`config.mk`:
```
export PLATFORM = ihp-sg13g2
export DESIGN_NAME = uart_rx_port
export DESIGN_NICKNAME = d
export VERILOG_FILES = /design/src/rtl/uart_rx_port_pkg.sv /design/src/rtl/uart_rx_sync_fifo.sv /design/src/rtl/uart_rx_port.sv
export SDC_FILE = /design/constraint.sdc
export NUM_CORES = 1
export LEC_CHECK = 0
export BUFFER_PORTS_ARGS = -buffer_cell sg13g2_buf_2
export CAP_MARGIN = 10
export CORE_MARGIN = 20
export CORE_UTILIZATION = 45
export DETAILED_ROUTE_END_ITERATION = 8
export PLACE_DENSITY = 0.67
export SLEW_MARGIN = 20
export SYNTH_ARGS = -nofsm -noshare
export SYNTH_HDL_FRONTEND = slang
export SYNTH_SLANG_ARGS = --single-unit
```
`constraint.sdc`:
```
create_clock -name clk -period 2.1 [get_ports clk]
set_input_delay 0.105 -clock clk [delete_from_list [all_inputs] [get_ports clk]]
set_output_delay 0.105 -clock clk [all_outputs]
set_load 0.01 [all_outputs]
```
`src/rtl/uart_rx_port_pkg.sv`:
```
// Shared UART receive-side definitions: character length, RX deframer states
// and default widths used by uart_rx_port and its FIFO.
package uart_rx_port_pkg;

  localparam int UART_DEFAULT_DATA_LEN         = 8;
  localparam int UART_DEFAULT_BAUD_PERIOD_BITS = 16;
  localparam int UART_DEFAULT_FIFO_DEPTH_LOG2  = 3;

  typedef enum logic [1:0] {
    RX_IDLE  = 2'd0,
    RX_START = 2'd1,
    RX_DATA  = 2'd2,
    RX_STOP  = 2'd3
  } rx_state_e;

endpackage

```
`src/rtl/uart_rx_sync_fifo.sv`:
```
// Show-ahead synchronous FIFO; head is valid the cycle after a push lands, pops advance next cycle.
// No backpressure of its own: push while full is ignored unless a pop happens in the same cycle.
module uart_rx_sync_fifo #(
  parameter int DEPTH_LOG2 = 3,
  parameter int WIDTH      = 8
) (
  input  logic             clk,
  input  logic             sync_reset,
  input  logic             push,
  input  logic [WIDTH-1:0] push_dat,
  input  logic             pop,
  output logic [WIDTH-1:0] head_dat,
  output logic             full,
  output logic             not_empty
);

  localparam int DEPTH = 1 << DEPTH_LOG2;
  localparam logic [DEPTH_LOG2:0]   FULL_CNT = (DEPTH_LOG2 + 1)'(DEPTH);
  localparam logic [DEPTH_LOG2:0]   CNT_ONE  = (DEPTH_LOG2 + 1)'(1);
  localparam logic [DEPTH_LOG2-1:0] PTR_ONE  = DEPTH_LOG2'(1);

  logic [WIDTH-1:0]      mem_q [DEPTH];
  logic [WIDTH-1:0]      mem_d [DEPTH];
  logic [DEPTH_LOG2-1:0] wr_ptr_q, wr_ptr_d;
  logic [DEPTH_LOG2-1:0] rd_ptr_q, rd_ptr_d;
  logic [DEPTH_LOG2:0]   count_q, count_d;
  logic                  do_push, do_pop;

  assign full      = (count_q == FULL_CNT);
  assign not_empty = (count_q != '0);
  assign do_pop    = pop & not_empty;
  // A full FIFO still accepts a push when the head leaves in the same cycle.
  assign do_push   = push & (~full | do_pop);
  assign head_dat  = not_empty ? mem_q[rd_ptr_q] : '0;

  always_comb begin
    mem_d    = mem_q;
    wr_ptr_d = wr_ptr_q;
    rd_ptr_d = rd_ptr_q;
    count_d  = count_q;
    if (do_push) begin
      mem_d[wr_ptr_q] = push_dat;
      wr_ptr_d        = wr_ptr_q + PTR_ONE;
    end
    if (do_pop) begin
      rd_ptr_d = rd_ptr_q + PTR_ONE;
    end
    case ({do_push, do_pop})
      2'b10:   count_d = count_q + CNT_ONE;
      2'b01:   count_d = count_q - CNT_ONE;
      default: count_d = count_q;
    endcase
  end

  always_ff @(posedge clk) begin
    if (sync_reset) begin
      wr_ptr_q <= '0;
      rd_ptr_q <= '0;
      count_q  <= '0;
    end else begin
      wr_ptr_q <= wr_ptr_d;
      rd_ptr_q <= rd_ptr_d;
      count_q  <= count_d;
    end
  end

  always_ff @(posedge clk) begin
    mem_q <= mem_d;
  end

endmodule

```
`src/rtl/uart_rx_port.sv`:
```
// 8N1 UART receiver: 2-flop RXD sync, mid-bit sampling deframer, show-ahead byte FIFO; byte visible 1 clk after stop sample.
// No backpressure to the line: a byte arriving while the FIFO is full is dropped and flagged as overrun.
module uart_rx_port
  import uart_rx_port_pkg::*;
#(
  parameter int BAUD_PERIOD_BITS = UART_DEFAULT_BAUD_PERIOD_BITS,
  parameter int FIFO_DEPTH_LOG2  = UART_DEFAULT_FIFO_DEPTH_LOG2
) (
  input  logic                        clk,
  input  logic                        sync_reset,
  input  logic [BAUD_PERIOD_BITS-1:0] baud_rate_period_m1,
  input  logic                        RXD,
  input  logic                        fifo_read_req,
  input  logic                        clear_errors,
  output logic [7:0]                  rx_data_out,
  output logic                        rx_fifo_not_empty,
  output logic                        rx_fifo_full,
  output logic                        overrun_err,
  output logic                        frame_err,
  output logic                        rx_int_req
);

  localparam int DATA_LEN  = UART_DEFAULT_DATA_LEN;
  localparam int BIT_IDX_W = $clog2(DATA_LEN);
  localparam logic [BIT_IDX_W-1:0]        LAST_BIT = BIT_IDX_W'(DATA_LEN - 1);
  localparam logic [BIT_IDX_W-1:0]        IDX_ONE  = BIT_IDX_W'(1);
  localparam logic [BAUD_PERIOD_BITS-1:0] CNT_ONE  = BAUD_PERIOD_BITS'(1);

  logic                        rxd_meta_q, rxd_meta_d;
  logic                        rxd_s_q, rxd_s_d;
  logic                        rxd_prev_q, rxd_prev_d;
  logic                        rxd_s;
  rx_state_e                   state_q, state_d;
  logic [BAUD_PERIOD_BITS-1:0] cnt_q, cnt_d;
  logic [BAUD_PERIOD_BITS-1:0] period_q, period_d;
  logic [BIT_IDX_W-1:0]        bit_idx_q, bit_idx_d;
  logic [DATA_LEN-1:0]         shift_q, shift_d;
  logic                        overrun_q, overrun_d;
  logic                        frame_err_q, frame_err_d;
  logic                        push, frame_set, overrun_set;
  logic                        fifo_full, fifo_not_empty;

  assign rxd_s      = rxd_s_q;
  assign rxd_meta_d = RXD;
  assign rxd_s_d    = rxd_meta_q;
  assign rxd_prev_d = rxd_s_q;

  always_comb begin
    state_d   = state_q;
    cnt_d     = cnt_q;
    period_d  = period_q;
    bit_idx_d = bit_idx_q;
    shift_d   = shift_q;
    push      = 1'b0;
    frame_set = 1'b0;
    case (state_q)
      RX_IDLE: begin
        if (rxd_prev_q & ~rxd_s) begin
          period_d = baud_rate_period_m1;
          cnt_d    = '0;
          state_d  = RX_START;
        end
      end
      RX_START: begin
        // A start bit that is high again at mid-bit was only a glitch.
        if (cnt_q == (period_q >> 1)) begin
          cnt_d = '0;
          if (!rxd_s) begin
            bit_idx_d = '0;
            state_d   = RX_DATA;
          end else begin
            state_d = RX_IDLE;
          end
        end else begin
          cnt_d = cnt_q + CNT_ONE;
        end
      end
      RX_DATA: begin
        if (cnt_q == period_q) begin
          cnt_d     = '0;
          shift_d   = {rxd_s, shift_q[DATA_LEN-1:1]};
          bit_idx_d = bit_idx_q + IDX_ONE;
          if (bit_idx_q == LAST_BIT) begin
            state_d = RX_STOP;
          end
        end else begin
          cnt_d = cnt_q + CNT_ONE;
        end
      end
      RX_STOP: begin
        // Leave at mid stop bit so a start edge in its second half is caught.
        if (cnt_q == period_q) begin
          cnt_d     = '0;
          state_d   = RX_IDLE;
          push      = rxd_s;
          frame_set = ~rxd_s;
        end else begin
          cnt_d = cnt_q + CNT_ONE;
        end
      end
      default: state_d = RX_IDLE;
    endcase
  end

  assign overrun_set = push & fifo_full & ~fifo_read_req;
  assign overrun_d   = overrun_set | (overrun_q & ~clear_errors);
  assign frame_err_d = frame_set | (frame_err_q & ~clear_errors);

  always_ff @(posedge clk) begin
    if (sync_reset) begin
      rxd_meta_q  <= 1'b1;
      rxd_s_q     <= 1'b1;
      rxd_prev_q  <= 1'b1;
      state_q     <= RX_IDLE;
      cnt_q       <= '0;
      period_q    <= '0;
      bit_idx_q   <= '0;
      shift_q     <= '0;
      overrun_q   <= 1'b0;
      frame_err_q <= 1'b0;
    end else begin
      rxd_meta_q  <= rxd_meta_d;
      rxd_s_q     <= rxd_s_d;
      rxd_prev_q  <= rxd_prev_d;
      state_q     <= state_d;
      cnt_q       <= cnt_d;
      period_q    <= period_d;
      bit_idx_q   <= bit_idx_d;
      shift_q     <= shift_d;
      overrun_q   <= overrun_d;
      frame_err_q <= frame_err_d;
    end
  end

  uart_rx_sync_fifo #(
    .DEPTH_LOG2 (FIFO_DEPTH_LOG2),
    .WIDTH      (DATA_LEN)
  ) u_fifo (
    .clk        (clk),
    .sync_reset (sync_reset),
    .push       (push),
    .push_dat   (shift_q),
    .pop        (fifo_read_req),
    .head_dat   (rx_data_out),
    .full       (fifo_full),
    .not_empty  (fifo_not_empty)
  );

  assign rx_fifo_full      = fifo_full;
  assign rx_fifo_not_empty = fifo_not_empty;
  assign overrun_err       = overrun_q;
  assign frame_err         = frame_err_q;
  assign rx_int_req        = fifo_not_empty | overrun_q | frame_err_q;

endmodule

```
---- Yosys cells after proc, flatten, opt, wreduce, memory -nomap -nowiden ----
Index checks and enable logic that the tools add are counted.
word-level totals
  word-level logic and storage cells ...... 100
  flip-flop bits (word level) ............. 124
  bits of input ports ..................... 21
cells by class
  magnitude comparators ................... 3
  reduce and logical (&&, ||, !) cells .... 10
  multiplexer cells ....................... 27
  add/sub/neg operators ................... 6
  equal/unequal tests ..................... 15
  bitwise gates (word level) .............. 18
operators with widths
  cell                     count
  $bwmux W64               1
  $mux W16                 3
  $pmux W16 S3             1
  $mux W8                  4
  $bmux W8 S3              1
  $demux W8 S3             1
  $add A16 B1 Y16 const B  1
  $eq A16 B15 Y1           1
  $eq A16 B16 Y1           1
  $mux W2                  6
  $ne A2 B2 Y1 const B     6
  $add A3 B1 Y3 const B    3
  $mux W3                  3
  $ge A4 B4 Y1 const B     2
  $not A3 Y4               2
  $pmux W2 S4              1
  $pmux W4 S2              1
  $and A1 B1 Y1            7
  $eq A2 B2 Y1 const B     3
  $pmux W3 S2              1
  $or A1 B1 Y1             5
  $reduce_and A5 Y1        1
  $add A4 B1 Y4 const B    1
  $eq A2 B1 Y1 const B     2
  13 further kinds         21

---- Logic depth before layout (Yosys ltp) ----
  depth in word-level cells ............... 6
  gate-level depth with buffers ........... 10

---- Cells and area by module ----
A second synthesis with hierarchy kept.
unflattened totals
  cell total of the unflattened synthesis .. 597
  area total of the unflattened synthesis .. 11430.0 um^2
by module, submodules not included
  module             cells each  instances  area each (um^2)  sequential area each (um^2)
  uart_rx_sync_fifo  322         1          6585.7            3625.2
  uart_rx_port       275         1          4844.3            2449.4

---- Worst setup path before layout ----
OpenSTA, ideal clock, no wires.
  kind .................................... register to register
  start point ............................. register cnt_q[4]
  end point ............................... register u_fifo.mem_q[10] (netlist bit)
  buffers on the path ..................... 3
  required time ........................... 1.982 ns
  slack ................................... 0.584 ns
  stages on the path, launching flop included .. 10
  data arrival time ....................... 1.398 ns
  path through ............................ dfrbpq_1 > buf_8 > xor2_1 > nor4_2 > nand4_1 > buf_4 > nor4_2 > nand4_1 > buf_4 > mux2_1
between the ends
  cells in the longest elaborated chain, start to end .. 4
RTL lines
  item                    line                     source
  from (decl)             uart_rx_port.sv:34       logic [BAUD_PERIOD_BITS-1:0] cnt_q, cnt_d;
  from (signal assigned)  uart_rx_port.sv:126      cnt_q <= cnt_d;
  $eq A16 B16 Y1          uart_rx_port.sv:92       if (cnt_q == period_q) begin
  $mux W1                 uart_rx_port.sv:92
  $mux W1                 uart_rx_port.sv:56       case (state_q)
  $and A1 B1 Y1           uart_rx_sync_fifo.sv:33  assign do_push = push & (~full | do_pop);
  to (signal assigned)    uart_rx_sync_fifo.sv:68  mem_q <= mem_d;
  to (decl)               uart_rx_sync_fifo.sv:22  logic [WIDTH-1:0] mem_q [DEPTH];
Every way passes these cells.
A chain may end at the register's enable or synchronous reset.

---- Worst setup path after layout ----
  start point ............................. register cnt_q[6]
  end point ............................... register u_fifo.mem_q[13] (netlist bit)
Same word-level chain as after synthesis.

==> results.md <==
- Outcome: finished, violations left
- Violated checks: max-fanout violations
- Power Density: 518 mW/mm^2
- Clock Sinks: 124
- Post-layout net count: 817
- Vert. Die Dim: 200 microns
- Sequential Area: 0.00607 sq mm
- Synth area leader: dfrbpq_1
- Crit path DAT: 2.12 ns
- Worst hold path class: in2reg
- Post-synth cell types: 31
- Area of the multi-input gates: 0.00478 sq mm
- CTS HTree Levels: 5
- Num CTS Buffers: 49
- Drt total wl: 19.5 mm
- Worst setup margin: 0.222 ns
- FILL cells: 1,254
- Relative slew slack: 0.856
- Ant diodes: 0
- Avg Vias per Cell: 5.65
- Global Route Usage Sum: 0.0680
- Setup TNS: 0 ns
- Initial antenna violation count: 0
- N_taps: 0
- CTS tree: built
- Clock slew seen by the registers of the worst setup and hold paths: 0.02 ns
- Die width: 200 microns
- Final core utilization: 0.584
- Layout cell share with drive strength beyond 1: 0.110
- Worst IR Drop VDD: 28,700 uV
- Skew-Pair Late Insertion Delay: 0.37 ns
- Setup Fix Bufs, Post-CTS: 0
- Global-route wire length before repair: 31.0 mm
- Count leader, synth: dfrbpq_1
- Unrepaired setup endpoints after global routing: no
- Final setup viols: 0
- I/O pin cnt: 34
- Largest net degree at the start of global routing: 17
- Critical path peak fanout: 8
- HPWL Detailed: 13.9 mm
- Clk_skew: 0.00729 ns
- Crit share post-route: 0.894
- Fmax: 533 MHz
- Die area: 0.0398 sq mm
- Global placement routability congestion: 0.503
- Sequential fraction of the synthesis area: 0.531
- Number of max-cap violations: 0
- DR iter-0 viols: 317
- Core area: 0.0246 sq mm
- Area delta synth->final: 25.6%
- Vias in the first global route: 4,693
- Slew @ Worst Pin: 0.360 ns
- Most frequent cells after synthesis: dfrbpq_1 (124), mux2_1 (68), nand2_1 (60)
- Rows: 41
- Fin. max-slew vios: 0
- Dpl ws: 0.234 ns
- Flops & latches, synth: 124
- Post-Syn Area: 0.0115 sq mm
- Detailed-router iteration count before antenna repair: 4
- Remaining DRCs: 0
- Ys Warns: 1
- Initial core utilization: 0.465
- CP Capture Type: flip-flop
- Final hold violations: 0
- Final instance area: 0.0144 sq mm
- Share of the synthesized area in the top cell type: 0.531
- Wire length per cell: 24.4 microns
- Number of routed nets with antenna violations: 0
- Most used DFF post-synth: dfrbpq_1
- Critical path type: reg2reg
- Placed Area: 0.0125 sq mm
- Area contributors post-synth: dfrbpq_1 (53%), mux2_1 (11%), xor2_1 (5.5%), mux4_1 (5.3%), nand2_1 (3.8%)
- IO Port Bufs: 33
- Pins over their fanout limit: 1
- Synth Area per Inst: 20.0 sq um
- Leak: 737 nW
- Worst Path Required: 2.35 ns
- Number of buffers on the longest clock path: 3
- Grt ovf: 0
- CP Launch Type: flip-flop
- Gate Count Post-Synth: 572
- Via count: 4,511
- Final min period: 1.88 ns
- Root Buffer: buf_8
-- path summary, 6_finish.rpt --
path | start | endpoint | slack [ns] | depth (start not counted)
worst max-delay path | cnt_q[6] | u_fifo.mem_q[13] | 0.22 | 8
worst min-delay path | sync_reset | period_q[7] | 0.07 | 3
worst max register to register | cnt_q[6] | u_fifo.mem_q[13] | 0.22 | 8
worst min register to register | rxd_meta_q | rxd_prev_d | 0.28 | 1
-- power by group --
| group | switching [mW] | internal [mW] | total, mW |
|---|---|---|---|
| sequential | 0.0650 | 3.31 | 3.37 |
| combinational | 0.440 | 0.473 | 0.913 |
| clock | 0.908 | 2.26 | 3.17 |
| total | 1.41 | 6.04 | 7.45 |
-- final cells by class --
cell class              instances  area share
repair buffers                102      0.0702
multi-input cells             379       0.333
clock buffers                  49       0.105
flip-flops and latches        124       0.422
tie cells                     124      0.0626
inverters                      16     0.00606
clock inverters                 4     0.00151
-- kinds of logic after synthesis --
family | synth area share
AND/OR/NAND/NOR | 0.138
other | 0.000634
XOR/XNOR | 0.0634
multiplexers | 0.161
AO/OA/AOI/OAI | 0.0556
flip-flops | 0.531
buffers and inverters | 0.0512
-- per-layer routing --
| metal | GRT usage | vias to the layer above | wire length (microns) |
|---|---|---|---|
| Metal5 | 0 | - | 0 |
| Metal2 | 0.180 | 2019 | 11000 |
| Metal1 | - | 2408 | - |
| Metal3 | 0.101 | 84 | 7830 |
| Metal4 | 0 | 0 | 673 |
-- flip-flops by register name, summed over array words and instances (netlist names), 2 cells and up --
| name | cells |
|---|---|
| u_fifo.wr_ptr_q | 3 |
| shift_q | 8 |
| bit_idx_q | 3 |
| u_fifo.rd_ptr_q | 3 |
| period_q | 16 |
| state_q | 2 |
| u_fifo.count_q | 4 |
| cnt_q | 16 |
| u_fifo.mem_q | 64 |
-- critical path, stage by stage, from the launching register on --
cell	delay (ns)
dfrbpq_1	0.26
xor2_1	0.13
nor4_2	0.17
nand4_1	0.18
buf_1	0.17
nor4_2	0.26
nand4_1	0.17
buf_1	0.23
mux2_1	0.19
-- placed cells by master, fill, tap and decap left out, drive strengths merged --
master | synthesis | routed
dlygate4sd3 | 0 | 23
nand2 | 60 | 60
and3 | 2 | 2
nor2b | 4 | 4
mux2 | 68 | 68
a22oi | 4 | 4
a21oi | 46 | 46
and4 | 2 | 2
mux4 | 16 | 16
and2 | 5 | 5
nand2b | 11 | 11
nor4 | 19 | 19
nor2 | 39 | 39
xnor2 | 7 | 7
tiehi | 1 | 124
o21ai | 15 | 15
or3 | 2 | 2
xor2 | 43 | 43
nor3 | 6 | 6
or4 | 1 | 1
or2 | 6 | 6
inv | 16 | 20
nand3 | 9 | 9
buf | 52 | 128
a21o | 2 | 2
nand4 | 11 | 11
dfrbpq | 124 | 124
a221oi | 1 | 1
-- stage by stage --
| step | hold WS (ns) | std cells | power, mW |
|---|---|---|---|
| 6_report | 0.0676 | 798 | 7.45 |
| 5_1_grt | 0.0640 | 798 | 7.70 |
| 4_1_cts | 0.0467 | 798 | 7.49 |
| 3_5_place_dp | 0.272 | 722 | 4.28 |
| 3_3_place_gp | 0.270 | 722 | 4.27 |
| 2_1_floorplan | 0.210 | 695 | 4.09 |
-- repair_timing --
action,in CTS,in global routing
hold buffers,23,0
hold endpoints to repair,19,0
gates resized for setup,0,0
endpoints found under the setup margin,0,0
No activity file was read; power rests on OpenSTA's default activity.
